<file path="config.mk">
export PLATFORM = asap7
export DESIGN_NAME = fetch_unit
export DESIGN_NICKNAME = d
export VERILOG_FILES = /design/src/rtl/fetch_unit.sv
export SDC_FILE = /design/constraint.sdc
export NUM_CORES = 1
export LEC_CHECK = 0
export BUFFER_PORTS_ARGS = -buffer_cell BUFx2_ASAP7_75t_R
export CAP_MARGIN = 10
export CORE_ASPECT_RATIO = 0.7
export CORE_MARGIN = 1
export CORE_UTILIZATION = 45
export CORNER = TC
export CTS_CLUSTER_SIZE = 8
export DETAILED_ROUTE_END_ITERATION = 8
export GPL_TIMING_DRIVEN = 0
export PLACE_DENSITY = 0.69
export SYNTH_ARGS = -nofsm -noshare
export SYNTH_HDL_FRONTEND = slang
export SYNTH_SLANG_ARGS = --single-unit
</file>
<file path="constraint.sdc">
# times in ps, capacitances in fF
create_clock -name clk -period 360 [get_ports clk]
set_clock_uncertainty 5 [all_clocks]
set_input_delay 54 -clock clk [delete_from_list [all_inputs] [get_ports clk]]
set_output_delay 54 -clock clk [all_outputs]
set_load 5 [all_outputs]
</file>
<file path="src/rtl/fetch_unit.sv">
// fetch_unit: instruction fetch front end.
// Owns the PC, drives the word-indexed instruction memory address, and queues the
// returned {pc, inst} pairs for decode through a valid/ready handshake. A redirect
// flushes the queue and reloads the PC; halt stops new fetches while the queue drains.
//
// Ports:
//   clk, rst_n                 clock, synchronous active-low reset
//   imem_addr / imem_inst      word index out, instruction word back (same cycle)
//   halt                       suppress new fetches
//   redirect_valid/_pc         flush queue and load a new PC
//   out_valid/ready/inst/pc    queue head toward decode (registered outputs)
module fetch_unit #(
    parameter logic [31:0] RESET_PC = 32'h0000_0000,
    parameter int unsigned QDEPTH   = 2
) (
    input  logic        clk,
    input  logic        rst_n,
    output logic [31:0] imem_addr,
    input  logic [31:0] imem_inst,
    input  logic        halt,
    input  logic        redirect_valid,
    input  logic [31:0] redirect_pc,
    output logic        out_valid,
    input  logic        out_ready,
    output logic [31:0] out_inst,
    output logic [31:0] out_pc
);

    localparam int unsigned PtrW = (QDEPTH > 1) ? $clog2(QDEPTH) : 1;
    localparam int unsigned CntW = $clog2(QDEPTH) + 1;

    logic [31:0]     pc_q, pc_d;
    logic [PtrW-1:0] rd_ptr_q, rd_ptr_d;
    logic [PtrW-1:0] wr_ptr_q, wr_ptr_d;
    logic [CntW-1:0] count_q, count_d;
    logic [31:0]     q_pc_q   [QDEPTH];
    logic [31:0]     q_inst_q [QDEPTH];

    logic push;
    logic pop;

    // Low PC bits are always zero and the redirect target's low bits are dropped.
    logic unused_bits;
    assign unused_bits = ^{redirect_pc[1:0], pc_q[1:0]};

    assign imem_addr = {2'b00, pc_q[31:2]};

    assign out_valid = (count_q != '0);
    assign out_inst  = out_valid ? q_inst_q[rd_ptr_q] : 32'h0;
    assign out_pc    = out_valid ? q_pc_q[rd_ptr_q]   : 32'h0;

    assign pop  = out_valid & out_ready;
    // A full queue can still accept a push when the head leaves this cycle.
    assign push = ~redirect_valid & ~halt & ((count_q < CntW'(QDEPTH)) | pop);

    always_comb begin
        pc_d     = pc_q;
        rd_ptr_d = rd_ptr_q;
        wr_ptr_d = wr_ptr_q;
        count_d  = count_q;
        if (redirect_valid) begin
            pc_d     = {redirect_pc[31:2], 2'b00};
            rd_ptr_d = '0;
            wr_ptr_d = '0;
            count_d  = '0;
        end else begin
            // Pointers wrap naturally since QDEPTH is a power of two.
            if (pop) begin
                rd_ptr_d = rd_ptr_q + PtrW'(1);
            end
            if (push) begin
                wr_ptr_d = wr_ptr_q + PtrW'(1);
                pc_d     = pc_q + 32'd4;
            end
            count_d = count_q + CntW'(push) - CntW'(pop);
        end
    end

    always_ff @(posedge clk) begin
        if (!rst_n) begin
            pc_q     <= RESET_PC;
            rd_ptr_q <= '0;
            wr_ptr_q <= '0;
            count_q  <= '0;
        end else begin
            pc_q     <= pc_d;
            rd_ptr_q <= rd_ptr_d;
            wr_ptr_q <= wr_ptr_d;
            count_q  <= count_d;
        end
    end

    // Entry storage needs no reset: the count gates visibility.
    always_ff @(posedge clk) begin
        if (push) begin
            q_pc_q[wr_ptr_q]   <= pc_q;
            q_inst_q[wr_ptr_q] <= imem_inst;
        end
    end

endmodule

</file>
=== Word level (Yosys, flattened, before mapping) ===
Memory sizes are Yosys's and may differ from the RTL's. A register that Yosys moved wholly into a read port is not among the register bits.
Index checks and enable logic that the tools add are counted.

* $add $sub $neg: 5
* Order comparisons: 1
* Multiplexer cells: 10
* Bitwise gates (word level): 7
* Reductions and logical operators: 3

{| class="wikitable"
|+ Operators by type and width
! kind !! number
|-
| 2-to-1 mux 32 bit || 4
|-
| adder 32 x 3 -> 32 bit (second input constant) || 1
|-
| 2-to-1 mux 1 bit || 6
|-
| nonzero test 2 bit || 2
|-
| bitwise AND 1 bit || 3
|-
| NOT 1 bit || 3
|-
| adder 1 bit (second input constant) || 2
|-
| adder 2 x 1 -> 2 bit || 1
|-
| less-than comparator 2 bit (second input constant) || 1
|-
| OR reduction 2 bit || 1
|-
| subtractor 2 x 1 -> 2 bit || 1
|-
| bitwise OR 1 bit || 1
|}

* Bits in registers: 36
* Memory bits (writable): 128
* Input port bits: 69
* Output and inout port bits: 97
* Word-level logic and storage cells: 33
* Memories: 2

{| class="wikitable"
|+ Memories
! name !! words !! width !! rd ports !! clocked after memory_dff !! write ports !! line !! source
|-
| q_inst_q || 2 || 32 || 1 || 1 || 1 || 37 || <nowiki>logic [31:0] q_inst_q [QDEPTH];</nowiki>
|-
| q_pc_q || 2 || 32 || 1 || 1 || 1 || 36 || <nowiki>logic [31:0] q_pc_q [QDEPTH];</nowiki>
|}

=== Depth between registers and ports, before layout ===
Gate-level depths: netlist (run 1).

* Depth in word-level cells: 6
* Mapped depth: 7
* Gate-level depth less buffers: 4

=== Least setup slack after synthesis (run 1) ===
No wires, ideal clock.

* Path kind: register to register
* From: reg pc_q[9]
* To: reg pc_q[30]
* Library setup time: 19.2 ps
* Data arrival time: 256.5 ps
* Required time: 335.8 ps
* Setup slack: 79.3 ps
* Stages on the path, launching flop included: 8
* Path buffers: 3
* Period minus slack after synthesis: 280.7 ps
* Path through: DFFHQNx1 > BUFx6f > OR5x1 > OR4x1 > BUFx6f > BUFx12f > NOR2x1 > AO211x2

* Longest elaborated chain between the ends: 3

{| class="wikitable"
|+ Ends and longest elaborated chain
! what !! line !! source
|-
| start: declaration || 32 || <nowiki>logic [31:0] pc_q, pc_d;</nowiki>
|-
| start signal: assignment || 86 || <nowiki>pc_q <= pc_d;</nowiki>
|-
| adder 32 x 3 -> 32 bit || 73 || <nowiki>pc_d = pc_q + 32'd4;</nowiki>
|-
| 2-to-1 mux 32 bit || 71 || <nowiki>if (push) begin</nowiki>
|-
| 2-to-1 mux 32 bit || 61 || <nowiki>if (redirect_valid) begin</nowiki>
|}

Every way passes these cells. The select of a mux whose other input is x is not followed.
A chain may end at the register's enable or synchronous reset.

=== Worst setup path after layout (run 1) ===
* From: reg count_q[0]
* To: out out_inst[30]

* Longest elaborated chain between the ends: 2

{| class="wikitable"
|+ Ends and longest elaborated chain
! what !! line !! source
|-
| start: declaration || 35 || <nowiki>logic [CntW-1:0] count_q, count_d;</nowiki>
|-
| start signal: assignment || 89 || <nowiki>count_q <= count_d;</nowiki>
|-
| nonzero test 2 bit || 48 || <nowiki>assign out_valid = (count_q != '0);</nowiki>
|-
| 2-to-1 mux 32 bit || 49 || <nowiki>assign out_inst = out_valid ? q_inst_q[rd_ptr_q] : 32'h0;</nowiki>
|-
| end: declaration || 25 || <nowiki>output logic [31:0] out_inst,</nowiki>
|}

Every way passes these cells.

==> summary.md, run 1 <==
| Metric | Value |
|---|---|
| CP Launch Type | flop |
| TritonCTS sink count | around 160 |
| Total CTS buffers | 17 |
| DRC | 0 |
| Iter 0 DRT Violations | between 200 and 250 |
| Worst hold-check path type | in -> reg |
| Max-Cap Viols | 0 |
| Min-delay src | imem_inst[14] |
| Synthesized area | roughly 120 µm² |
| Distinct cell type count after synthesis | 35 |
| Gp weighted congestion | ~0.59 |
| Gr usage total | 0.108 |
| Largest family of logic cells by synthesized area | compound AO/OA/AOI/OAI gates |
| Setup-failing EPs final | 0 |
| Full die area | ~330 µm² |
| R2r endpoint | q_pc_q[0][25] |
| Seq/Total Area, Yosys | 0.399 |
| Crit. End Element | output pin |
| Peak VDD IR | around 4 mV |
| First-pass GRT wire length | between 4000 and 5000 µm |
| Total core area | ~250 µm² |
| Adder-cell area share of the yosys netlist | 0 |
| Main synth FF type | DFFHQNx1 |
| Status | finished, final reports clean |
| Clk slew on worst S/H paths | ~20 ps |
| Static Leak | 136 nW |
| Wire length per cell | roughly 2.3 µm |
| Vias in the first global route | 8284 |
| Syn_area_per_cell | ~0.13 µm² |
| CTS Root Cell | BUFx4 |
| First drt pass iteration count | 4 |
| WHS Path Cells | 3 |
| Top cells by area, synth | DFFHQNx1 (40%), NAND2x1 (12%), OA21x2 (10%) |
| P&R area growth vs syn | 23.6% |
| Crit-path leading delay family | buffers and inverters |
| YS warnings | 1 |
| Height of the die | 15.4 µm |
| H-Tree Depth | 4 |
| Crit path required time | 301 ps |
| Vias per cell | 7.41 |
| Routed Antenna Nets | 0 |
| R2r startpoint | count_q[1] |
| Simple-Gate Fraction of Synth Area | 0.220 |
| Worst reg-to-reg path cell count | 7 |
| #FFs+latches synth | about 160 |
| Worst Tran Pin Value | roughly 74 ps |
| Starting density of the core | 0.459 |
| Post-Synthesis Cells | 928 |
| Fillcell total | 1347 |
| Final hold vios | 0 |
| Fin crit period | 347 ps |
| Async set or reset register ratio after synthesis | 0 |
| Number of port buffers | roughly 160 |
| Ant. Diodes | 0 |
| Crit path max fanout | 10 |
| Die Wd | approximately 21 µm |
| Crit path arrival time | ~290 ps |
| Largest net degree at the start of global routing | 17 |
| Via Count | roughly 9.5k |
| Clock Path Buffers | 2 |
| Synth top area share | 0.399 |
| Complex-gate fraction of the synthesized area | 0.284 |
| Clock Latency Late Sink | slightly below 90 ps |
| Routed wire length | about 3000 µm |
| Yosys top cell by area | DFFHQNx1 |
| Reg-to-reg setup timing slack | roughly 50 ps |
| DPL Wire Length | 2210 µm |
| Worst-path cell chain | BUFx3 > NAND2x1 > BUFx6f > BUFx4f > OA211x2 > BUFx2 |
| Setup CP Type | reg -> out |
| Buffers & Inverters on Critical Path | 4 |
| F_max | ~2900 MHz |
| Hold_ws | 4.44 ps |
| Site Rows | 49 |
| Period Utilization, post-route | 0.964 |
| WHS Endpoint | q_inst_q[0][14] |
| Layout cell share with drive strength beyond 1 | 0.511 |
| Num ports | between 150 and 200 |
| Pwr dens | 10800 mW/mm² |
| Setup TNS | 0 ps |
| Slew HR | 0.769 |
| CP max stage delay | ~50 ps |
| Xor and xnor area share after synthesis | 0 |
| Slew Limit Fails | 0 |
| CP max stage cell | DFFHQNx1 |
| Nets | 1246 |
| CTS tree | done |
| Total grt overflow | 0 |
## repair_timing
item	4_1_cts	5_1_grt
resized for setup	21	50
hold buffers	37	29
setup buffers	1	2
setup endpoints to repair	60	60
hold endpoints to repair	60	29
## worst max-delay path by stage
stage,to,startpoint,cells past startpoint,slack [ps]
3_5_place_dp,q_inst_q[1][26],halt,8,39
2_1_floorplan,pc_q[30],pc_q[9],7,79
5_1_grt,out_inst[1],count_q[0],6,-0.4
4_1_cts,out_pc[2],flop,5,0.7
6_report,out_inst[30],count_q[0],6,13
3_3_place_gp,q_inst_q[1][26],halt,8,38
## power breakdown
group	leakage (nW)	internal, W	switching (W)
sequential	36.2	0.000664	0.0000493
clock	7.71	0.000254	0.000236
combinational	92.2	0.000177	0.000162
## metrics by stage
stage	instances	worst slack (ps)	instance area, µm²	total power [W]	util
floorplan	931	79.3	116	0.000989	-
global placement	1187	37.7	131	0.00105	0.516
detailed placement	1187	38.6	131	0.00105	0.516
CTS	1257	0.725	140	0.00154	0.555
global route	1288	-0.367	143	0.00158	0.567
finish	1288	12.8	143	0.00154	0.567
## metal layers
metal	routed length, µm	vias up	GRT usage
M2	1250	5079	0.278
M6	0	0	0
M5	92	2	0.0280
M4	396	125	0.0441
M3	1250	694	0.180
M7	0	-	0
M1	-	3644	-
## final cells by class
cell class                      count  area, µm²  area share
Sequential cell                   159       46.4       0.323
Tap cell                           98       2.86      0.0199
Clock inverter                     12       2.54      0.0177
Inverter                          100       4.37      0.0305
Clock buffer                       20       4.04      0.0282
Tie cell                            4      0.175     0.00122
Timing Repair Buffer              227       17.2       0.120
Multi-Input combinational cell    584       58.6       0.408
Buffer                             84       7.32      0.0510
## synthesized netlist by cell type, drive strengths merged, types with 3 or more instances
master	n
AND2	40
AND3	13
AND4	3
AO21	50
AO22	4
AO32	17
AOI21	3
AOI221	3
BUF	84
DFFHQN	159
INV	100
NAND2	159
NOR2	9
NOR3	3
OA21	116
OA211	83
OA31	3
OAI21	14
OR2	12
OR3	20
OR4	20
OR5	5
## layout by cell type, fill, tap and decap left out, types with 4 or more instances in the layout
| cell type | Yosys | final |
|---|---|---|
| BUFx2 | 67 | 230 |
| NAND2x1 | 159 | 159 |
| DFFHQNx1 | 159 | 159 |
| OA21x2 | 116 | 116 |
| INVx1 | 100 | 100 |
| OA211x2 | 83 | 83 |
| BUFx3 | 13 | 70 |
| AO21x1 | 50 | 50 |
| AND2x2 | 40 | 40 |
| OR3x1 | 19 | 19 |
| OR4x1 | 19 | 19 |
| BUFx10 | 0 | 16 |
| OAI21x1 | 14 | 14 |
| AO32x1 | 13 | 13 |
| AND3x1 | 13 | 13 |
| OR2x2 | 12 | 12 |
| NOR2x1 | 9 | 9 |
| BUFx6f | 3 | 6 |
| BUFx4f | 0 | 6 |
| OR5x1 | 5 | 5 |
| CKINVDCx5p33 | 0 | 5 |
| AO32x2 | 4 | 4 |
| TIELOx1 | 1 | 4 |
## worst register-to-register path, stage by stage (launching register included)
cell	delay, ps
DFFHQNx1	57
BUFx3	28
NOR2x1	36
OR3x1	28
BUFx2	29
BUFx2	45
BUFx3	38
OA21x2	31
## cell families after synthesis
kind of cell / Yosys count
simple gates: 284
compound gates: 300
other cells: 1
flops: 159
buf+inv: 184
## state kept, by name, indices dropped and copies added, names as in the netlist, named ones only
name and flops:
count_q 2, pc_q 30, q_inst_q 64, q_pc_q 60, rd_ptr_q 1, wr_ptr_q 1
Power figures use the tool's default switching activity.
==> inputs of run 2 (changes only) <==
CELL_PAD_IN_SITES_DETAIL_PLACEMENT = 1   (was default)
CELL_PAD_IN_SITES_GLOBAL_PLACEMENT = 1   (was default)
CORE_UTILIZATION = 44   (was 45)
PLACE_DENSITY = 0.83   (was 0.69)
==> run 2 against run 1 <==
  * Flip-flop and latch count is the same
  * Non-clock buffer count fell by 5
  * Sequential power about the same
  * Utilization shrank 1.9 points
  * Critical path depth unchanged
  * Design area is 0.18% lower
  * Clock-buffer cell count grew 2
  * Fmax shrank 0.40%
  * Routed wire length up 8.6%
  * Worst hold slack got worse by 0.44 ps
  * Largest cell class unchanged
==> summary.md, run 2 (synthesized netlist as in run 1, its figures left out) <==
| Metric | Value |
|---|---|
| Status | finished, final reports clean |
| Gp weighted congestion | 0.601 (+1.7%) |
| WHS Path Cells | 3 (unchanged) |
| Setup-failing EPs final | 0 (unchanged) |
| Full die area | 334 µm² (+2.0%) |
| Seq pwr share | 0.449 (-0.013) |
| Clock Latency Late Sink | 87 ps (about the same) |
| Max-Cap Viols | 0 (unchanged) |
| Wl on M2 | 1340 µm (+7.0%) |
| Starting density of the core | 0.445 (-0.0142) |
| First-pass GRT wire length | 4810 µm (+7.5%) |
| Slew Limit Fails | 0 (unchanged) |
| Static Leak | 135 nW (-0.56%) |
| RSZ-0062 raised after global routing | yes |
| Clk slew on worst S/H paths | 18 ps (-2 ps) |
| Reg-to-reg setup timing slack | 46 ps (-4 ps) |
| Fin crit period | 349 ps (+1.40 ps) |
| Logic pwr share | 0.214 (-0.006) |
| Slew HR | 0.773 (+0.00390) |
| CTS tree | done |
| Crit. End Element | output pin |
| P&R area growth vs syn | 23.3% |
| Routed wire length | 3250 µm (+8.6%) |
| TritonCTS sink count | 159 (unchanged) |
| Number of port buffers | 158 (unchanged) |
| Vias in the first global route | 8853 (+6.9%) |
| Sw Share | 0.286 (-0.00419) |
| NetSw | 0.000455 W (+1.7%) |
| Iter 0 DRT Violations | 224 (+6.7%) |
| Min-delay src | imem_inst[5] |
| Crit path arrival time | 290 ps (about the same) |
| Largest net degree at the start of global routing | 17 (unchanged) |
| WHS Endpoint | q_inst_q[0][5] |
| P_int | 0.00114 W (+3.8%) |
| Nets | 1241 (-0.40%) |
| Most used cells in the layout excluding fill and tap cells | BUFx2 (251), NAND2x1 (159), DFFHQNx1 (159), OA21x2 (116), INVx1 (100) |
| CP Launch Type | flop |
| Max reg flops | 64 (unchanged) |
| Post-Route Utilization | 0.548 (-0.0186) |
| M4 WL | 360 µm (-9.1%) |
| H-Tree Depth | 4 (unchanged) |
| Site Rows | 50 (+2.0%) |
| DRC | 0 (unchanged) |
| R2r endpoint | q_pc_q[0][25] |
| Height of the die | 15.6 µm (+0.98%) |
| Pwr dens | 11100 mW/mm² (+3.3%) |
| Num ports | 166 (unchanged) |
| Clock share of power | 0.337 (+0.019) |
| Vias per cell | 7.45 (+0.56%) |
| R2r startpoint | count_q[1] |
| Clock Path Buffers | 2 (unchanged) |
| Via Count | 9575 (+0.32%) |
| Wire length per cell | 2.53 µm (+8.9%) |
| Setup CP Type | reg -> out |
| First drt pass iteration count | 4 (unchanged) |
| Most flop-heavy register | q_inst_q |
| Worst hold-check path type | in -> reg |
| Period Utilization, post-route | 0.968 (+0.00390) |
| Total grt overflow | 0 (unchanged) |
| Ant. Diodes | 0 (unchanged) |
| Top Registers | q_inst_q (64), q_pc_q (60), pc_q (30) |
| Routed Antenna Nets | 0 (unchanged) |
| Most common cell after layout, fill and taps aside | BUFx2 |
| F_max | 2870 MHz (-0.40%) |
| CTS Root Cell | BUFx4 |
| Layout cell share with drive strength beyond 1 | 0.509 (-0.00206) |
| Peak VDD IR | 4.18 mV (+1.3%) |
| Worst Tran Pin Value | 72.7 ps (-1.25 ps) |
| M3 WL | 1440 µm (+15%) |
| Hold_ws | 4.00 ps (-0.440 ps) |
| Total CTS buffers | 17 (unchanged) |
| Total core area | 261 µm² (+3.2%) |
| Die Wd | 21.4 µm (+1.0%) |
| Gr usage total | 0.116 (+0.00789) |
| Final hold vios | 0 (unchanged) |
| DPL Wire Length | 2390 µm (+8.0%) |
| Worst reg-to-reg path cell count | 7 (unchanged) |
| Crit path required time | 301 ps (about the same) |
| Crit path max fanout | 10 (unchanged) |
==> run 2: worst max-delay path, cell delays in order (launching register included) <==
cell and delay, ps:
DFFHQNx1 51, BUFx3 20, NAND2x1 11, BUFx6f 25, BUFx4f 25, OA211x2 38
BUFx2 29
==> run 2: per-layer routing <==
layer,track usage,share of wire,up-vias
M3,0.209,0.44,622
M7,0,0,-
M6,0,0,0
M1,-,-,3634
M5,0.0298,0.033,2
M2,0.290,0.41,5191
M4,0.0382,0.11,126
==> run 2: area by class of cell <==
class                   count  area (µm²)
fillers                  1895         118
multi-input cells         584        58.6
flip-flops and latches    159        46.4
repair buffers            222        16.4
plain buffers              84        7.35
clock buffers              22        4.77
inverters                 100        4.37
well taps                 100        2.92
clock inverters            10        2.20
tie cells                   4       0.175
==> run 2: worst max-delay path by stage <==
stage               start      endpoint  slack [ps]  cells past startpoint
2_1_floorplan     pc_q[9]      pc_q[30]          79                      7
3_5_place_dp         halt  q_pc_q[1][4]          33                      8
6_report       count_q[0]  out_inst[15]          11                      6
4_1_cts              flop    out_pc[26]          -3                      5
3_3_place_gp         halt  q_pc_q[1][7]          37                      8
5_1_grt        count_q[0]   out_inst[3]       -0.02                      6
==> run 2: through the flow <==
stage          worst slack [ps]  TNS (ps)  std cells  instance area [µm²]  total power, W
6_report                   11.4         0       1285                  143         0.00159
3_3_place_gp               36.6         0       1189                  131         0.00105
4_1_cts                   -3.22     -64.4       1265                  141         0.00159
5_1_grt                 -0.0178   -0.0178       1285                  143         0.00163
2_1_floorplan              79.3         0        931                  116        0.000989
3_5_place_dp               32.8         0       1189                  131         0.00106
==> run 2: power by group through the flow <==
| stage | Combinational, W | Sequential, W | Clock (W) |
|---|---|---|---|
| 2_1_floorplan | 0.000262 | 0.000727 | 0 |
| 3_3_place_gp | 0.000319 | 0.000731 | 0 |
| 3_5_place_dp | 0.000323 | 0.000733 | 0 |
| 4_1_cts | 0.000334 | 0.000716 | 0.000540 |
| 5_1_grt | 0.000356 | 0.000719 | 0.000556 |
| 6_report | 0.000340 | 0.000715 | 0.000538 |
==> run 2: timing repair <==
action                                 4_1_cts  5_1_grt
setup endpoints to repair                   60       60
pin swaps                                    0        0
hold buffers                                42       20
setup buffers                                2        0
resized for setup                           21       26
endpoints found under the hold margin       67       20
==> inputs of run 3 (changes only) <==
--- a/config.mk
+++ b/config.mk
@@ -6,4 +6,5 @@
 export NUM_CORES = 1
 export LEC_CHECK = 0
+export ABC_CLOCK_PERIOD_IN_PS = 360
 export BUFFER_PORTS_ARGS = -buffer_cell BUFx2_ASAP7_75t_R
 export CAP_MARGIN = 10
@@ -11,5 +12,4 @@
 export CELL_PAD_IN_SITES_GLOBAL_PLACEMENT = 1
 export CORE_ASPECT_RATIO = 0.7
-export CORE_MARGIN = 1
 export CORE_UTILIZATION = 44
 export CORNER = TC
==> constraint.sdc (replaced) <==
# times in ps, capacitances in fF
create_clock -name clk -period 360 [get_ports clk]
set_clock_uncertainty 5 [all_clocks]
set_input_delay 18 -clock clk [delete_from_list [all_inputs] [get_ports clk]]
set_output_delay 18 -clock clk [all_outputs]
set_load 5 [all_outputs]
==> run 3 against run 2 <==
  * Flip-flop and latch count unchanged
  * Clock-buffer cell count unchanged
  * Final cell count increased by 12%
  * Worst setup slack improved by 3.6 ps
  * Combinational power rose by 13%
  * Die area is the same
  * First-iteration DRC count is 13% higher
  * Routed wire length is 13% higher
  * Critical path depth unchanged
  * Clock power barely moved
  * Global-route usage increased by 1.6 points
  * Largest cell class unchanged
==> summary.md, run 3 (synthesized netlist as in run 1, its figures left out) <==
| Metric | Value |
|---|---|
| Status | finished, final reports clean |
| Clock Path Buffers | 2 (unchanged) |
| Crit path required time | 337 ps (+36 ps) |
| DRC | 0 (unchanged) |
| Buffers & Inverters on Critical Path | 4 (unchanged) |
| Slew HR | 0.773 (about the same) |
| Full die area | 334 µm² (unchanged) |
| Pre-CTS WS | 52.5 ps (+19.7 ps) |
| Wl on M2 | 1420 µm (+5.9%) |
| CTS tree | done |
| Setup-failing EPs final | 0 (unchanged) |
| CTS Root Cell | BUFx4 |
| RSZ-0062 raised after global routing | no |
| Period Utilization, post-route | 0.958 (-0.00992) |
| Ant. Diodes | 0 (unchanged) |
| Fin crit period | 345 ps (-3.57 ps) |
| Most flop-heavy register | q_inst_q |
| Vias in the first global route | 10.1k (+14%) |
| Setup ws final | 15.0 ps (+3.57 ps) |
| Logic pwr share | 0.234 (+0.020) |
| Vias per cell | 7.32 (-1.8%) |
| Most common cell after layout, fill and taps aside | BUFx2 |
| Layout cell share with drive strength beyond 1 | 0.566 (+0.0575) |
| F_max | 2900 MHz (+1.0%) |
| Crit path max fanout | 10 (unchanged) |
| M3 WL | 1710 µm (+19%) |
| Worst Tran Pin Value | 72.7 ps (+0.0247 ps) |
| Seq pwr share | 0.437 (-0.012) |
| Pwr dens | 10700 mW/mm² (-4.1%) |
| H-Tree Depth | 4 (unchanged) |
| Gp weighted congestion | 0.601 (unchanged) |
| NetSw | 0.000475 W (+4.5%) |
| First drt pass iteration count | 4 (unchanged) |
| Height of the die | 15.6 µm (unchanged) |
| Crit path arrival time | 322 ps (+32 ps) |
| Wire length per cell | 2.53 µm (+0.34%) |
| Sw Share | 0.290 (+0.00404) |
| Crit. End Element | output pin |
| Non-Filler Instances | 1442 (+12%) |
| Max-Cap Viols | 0 (unchanged) |
| Number of port buffers | 158 (unchanged) |
| Crit-path leading delay family | buffers and inverters |
| CP max stage delay | 51 ps (about the same) |
| CP max stage cell | DFFHQNx1 |
| P_int | 0.00117 W (+2.4%) |
| Iter 0 DRT Violations | 253 (+13%) |
| Setup TNS | 0 ps (unchanged) |
| Worst hold-check path type | in -> reg |
| Setup CP Type | reg -> out |
| M4 WL | 400 µm (+11%) |
| Clk slew on worst S/H paths | 18 ps (about the same) |
| Total power | 0.00164 W (+3.0%) |
| Setup bufs post-CTS | 0 (-2) |
| Clock Latency Late Sink | 88 ps (about the same) |
| Routed Antenna Nets | 0 (unchanged) |
| DPL Wire Length | 2390 µm (unchanged) |
| Static Leak | 144 nW (+6.3%) |
| First-pass GRT wire length | 5530 µm (+15%) |
| Starting density of the core | 0.445 (unchanged) |
| Clock share of power | 0.329 (-0.008) |
| Fillcell total | 2020 (+6.6%) |
| Total core area | 261 µm² (unchanged) |
| Via Count | 10.5k (+10%) |
| CP Launch Type | flop |
| Most used cells in the layout excluding fill and tap cells | BUFx2 (443), NAND2x1 (159), DFFHQNx1 (159), OA21x2 (116), INVx1 (100) |
| Worst-path cell chain | BUFx2 > NAND2x1 > BUFx3 > BUFx2 > OA211x2 > BUFx2 |
| Largest net degree at the start of global routing | 17 (unchanged) |
| Die Wd | 21.4 µm (unchanged) |
| Slew Limit Fails | 0 (unchanged) |
| TritonCTS sink count | 159 (unchanged) |
| Final hold vios | 0 (unchanged) |
| Nets | 1398 (+13%) |
| Top Registers | q_inst_q (64), q_pc_q (60), pc_q (30) |
| Site Rows | 50 (unchanged) |
| Max reg flops | 64 (unchanged) |
| Gr usage total | 0.132 (+0.0165) |
| Routed wire length | 3650 µm (+13%) |
| P&R area growth vs syn | 32.5% |
| Peak VDD IR | 4.33 mV (+3.6%) |
| Cell mode on critical path | BUFx2 |
| Total CTS buffers | 17 (unchanged) |
| Cell count after placement | 1189 (unchanged) |
| Total grt overflow | 0 (unchanged) |
| Num ports | 166 (unchanged) |
==> run 3: path summary, 6_finish.rpt <==
check | from | end | slack [ps] | cells after the start
setup / recovery | count_q[0] | out_inst[15] | 15 | 6
setup reg to reg | count_q[1] | q_inst_q[0][28] | 30 | 7
hold reg to reg | q_inst_q[1][6] | q_inst_q[1][6] | 61 | 2
hold / removal | redirect_pc[30] | pc_q[30] | 5 | 5
==> run 3: layer usage <==
layer,vias up,track usage,share of wire
M5,2,0.0322,0.033
M1,3948,-,-
M6,0,0,0.0011
M4,122,0.0389,0.11
M3,738,0.259,0.47
M7,-,0,0
M2,5739,0.313,0.39
==> run 3: per-stage QoR <==
step	cell area (µm²)	hold slack, ps	util
finish	154	5.12	0.589
global route	154	1.30	0.589
CTS	154	0.603	0.589
detailed placement	131	41.8	0.501
global placement	131	41.5	0.501
floorplan	116	21.8	-
==> run 3: worst reg2reg max path: stages (launching register included) <==
cell      delay [ps]
DFFHQNx1          74
NOR2x1            47
OR3x1             37
BUFx2             29
BUFx2             44
BUFx3             38
OA21x2            31
BUFx2             19
==> run 3: power by group through the flow <==
stage	Clock, W	Combinational, W	Sequential [W]
global route	0.000558	0.000400	0.000721
finish	0.000541	0.000384	0.000717
floorplan	0	0.000262	0.000727
detailed placement	0	0.000323	0.000733
CTS	0.000540	0.000375	0.000716
global placement	0	0.000319	0.000731
==> run 3: layout make-up <==
cell class,count,area [µm²],share of cell area
Inverter,100,4.37,0.0284
Clock buffer,22,4.77,0.0310
Tap cell,100,2.92,0.0190
Sequential cell,159,46.4,0.302
Clock inverter,10,2.20,0.0143
Multi-Input combinational cell,584,58.6,0.381
Tie cell,4,0.175,0.00114
Timing Repair Buffer,379,27.6,0.180
Buffer,84,6.77,0.0440
==> run 3: timing repair <==
item | in CTS | in global routing
endpoints found under the hold margin | 99 | 1
endpoints found under the setup margin | 0 | 50
gates resized for setup | 0 | 3
hold buffers | 220 | 1
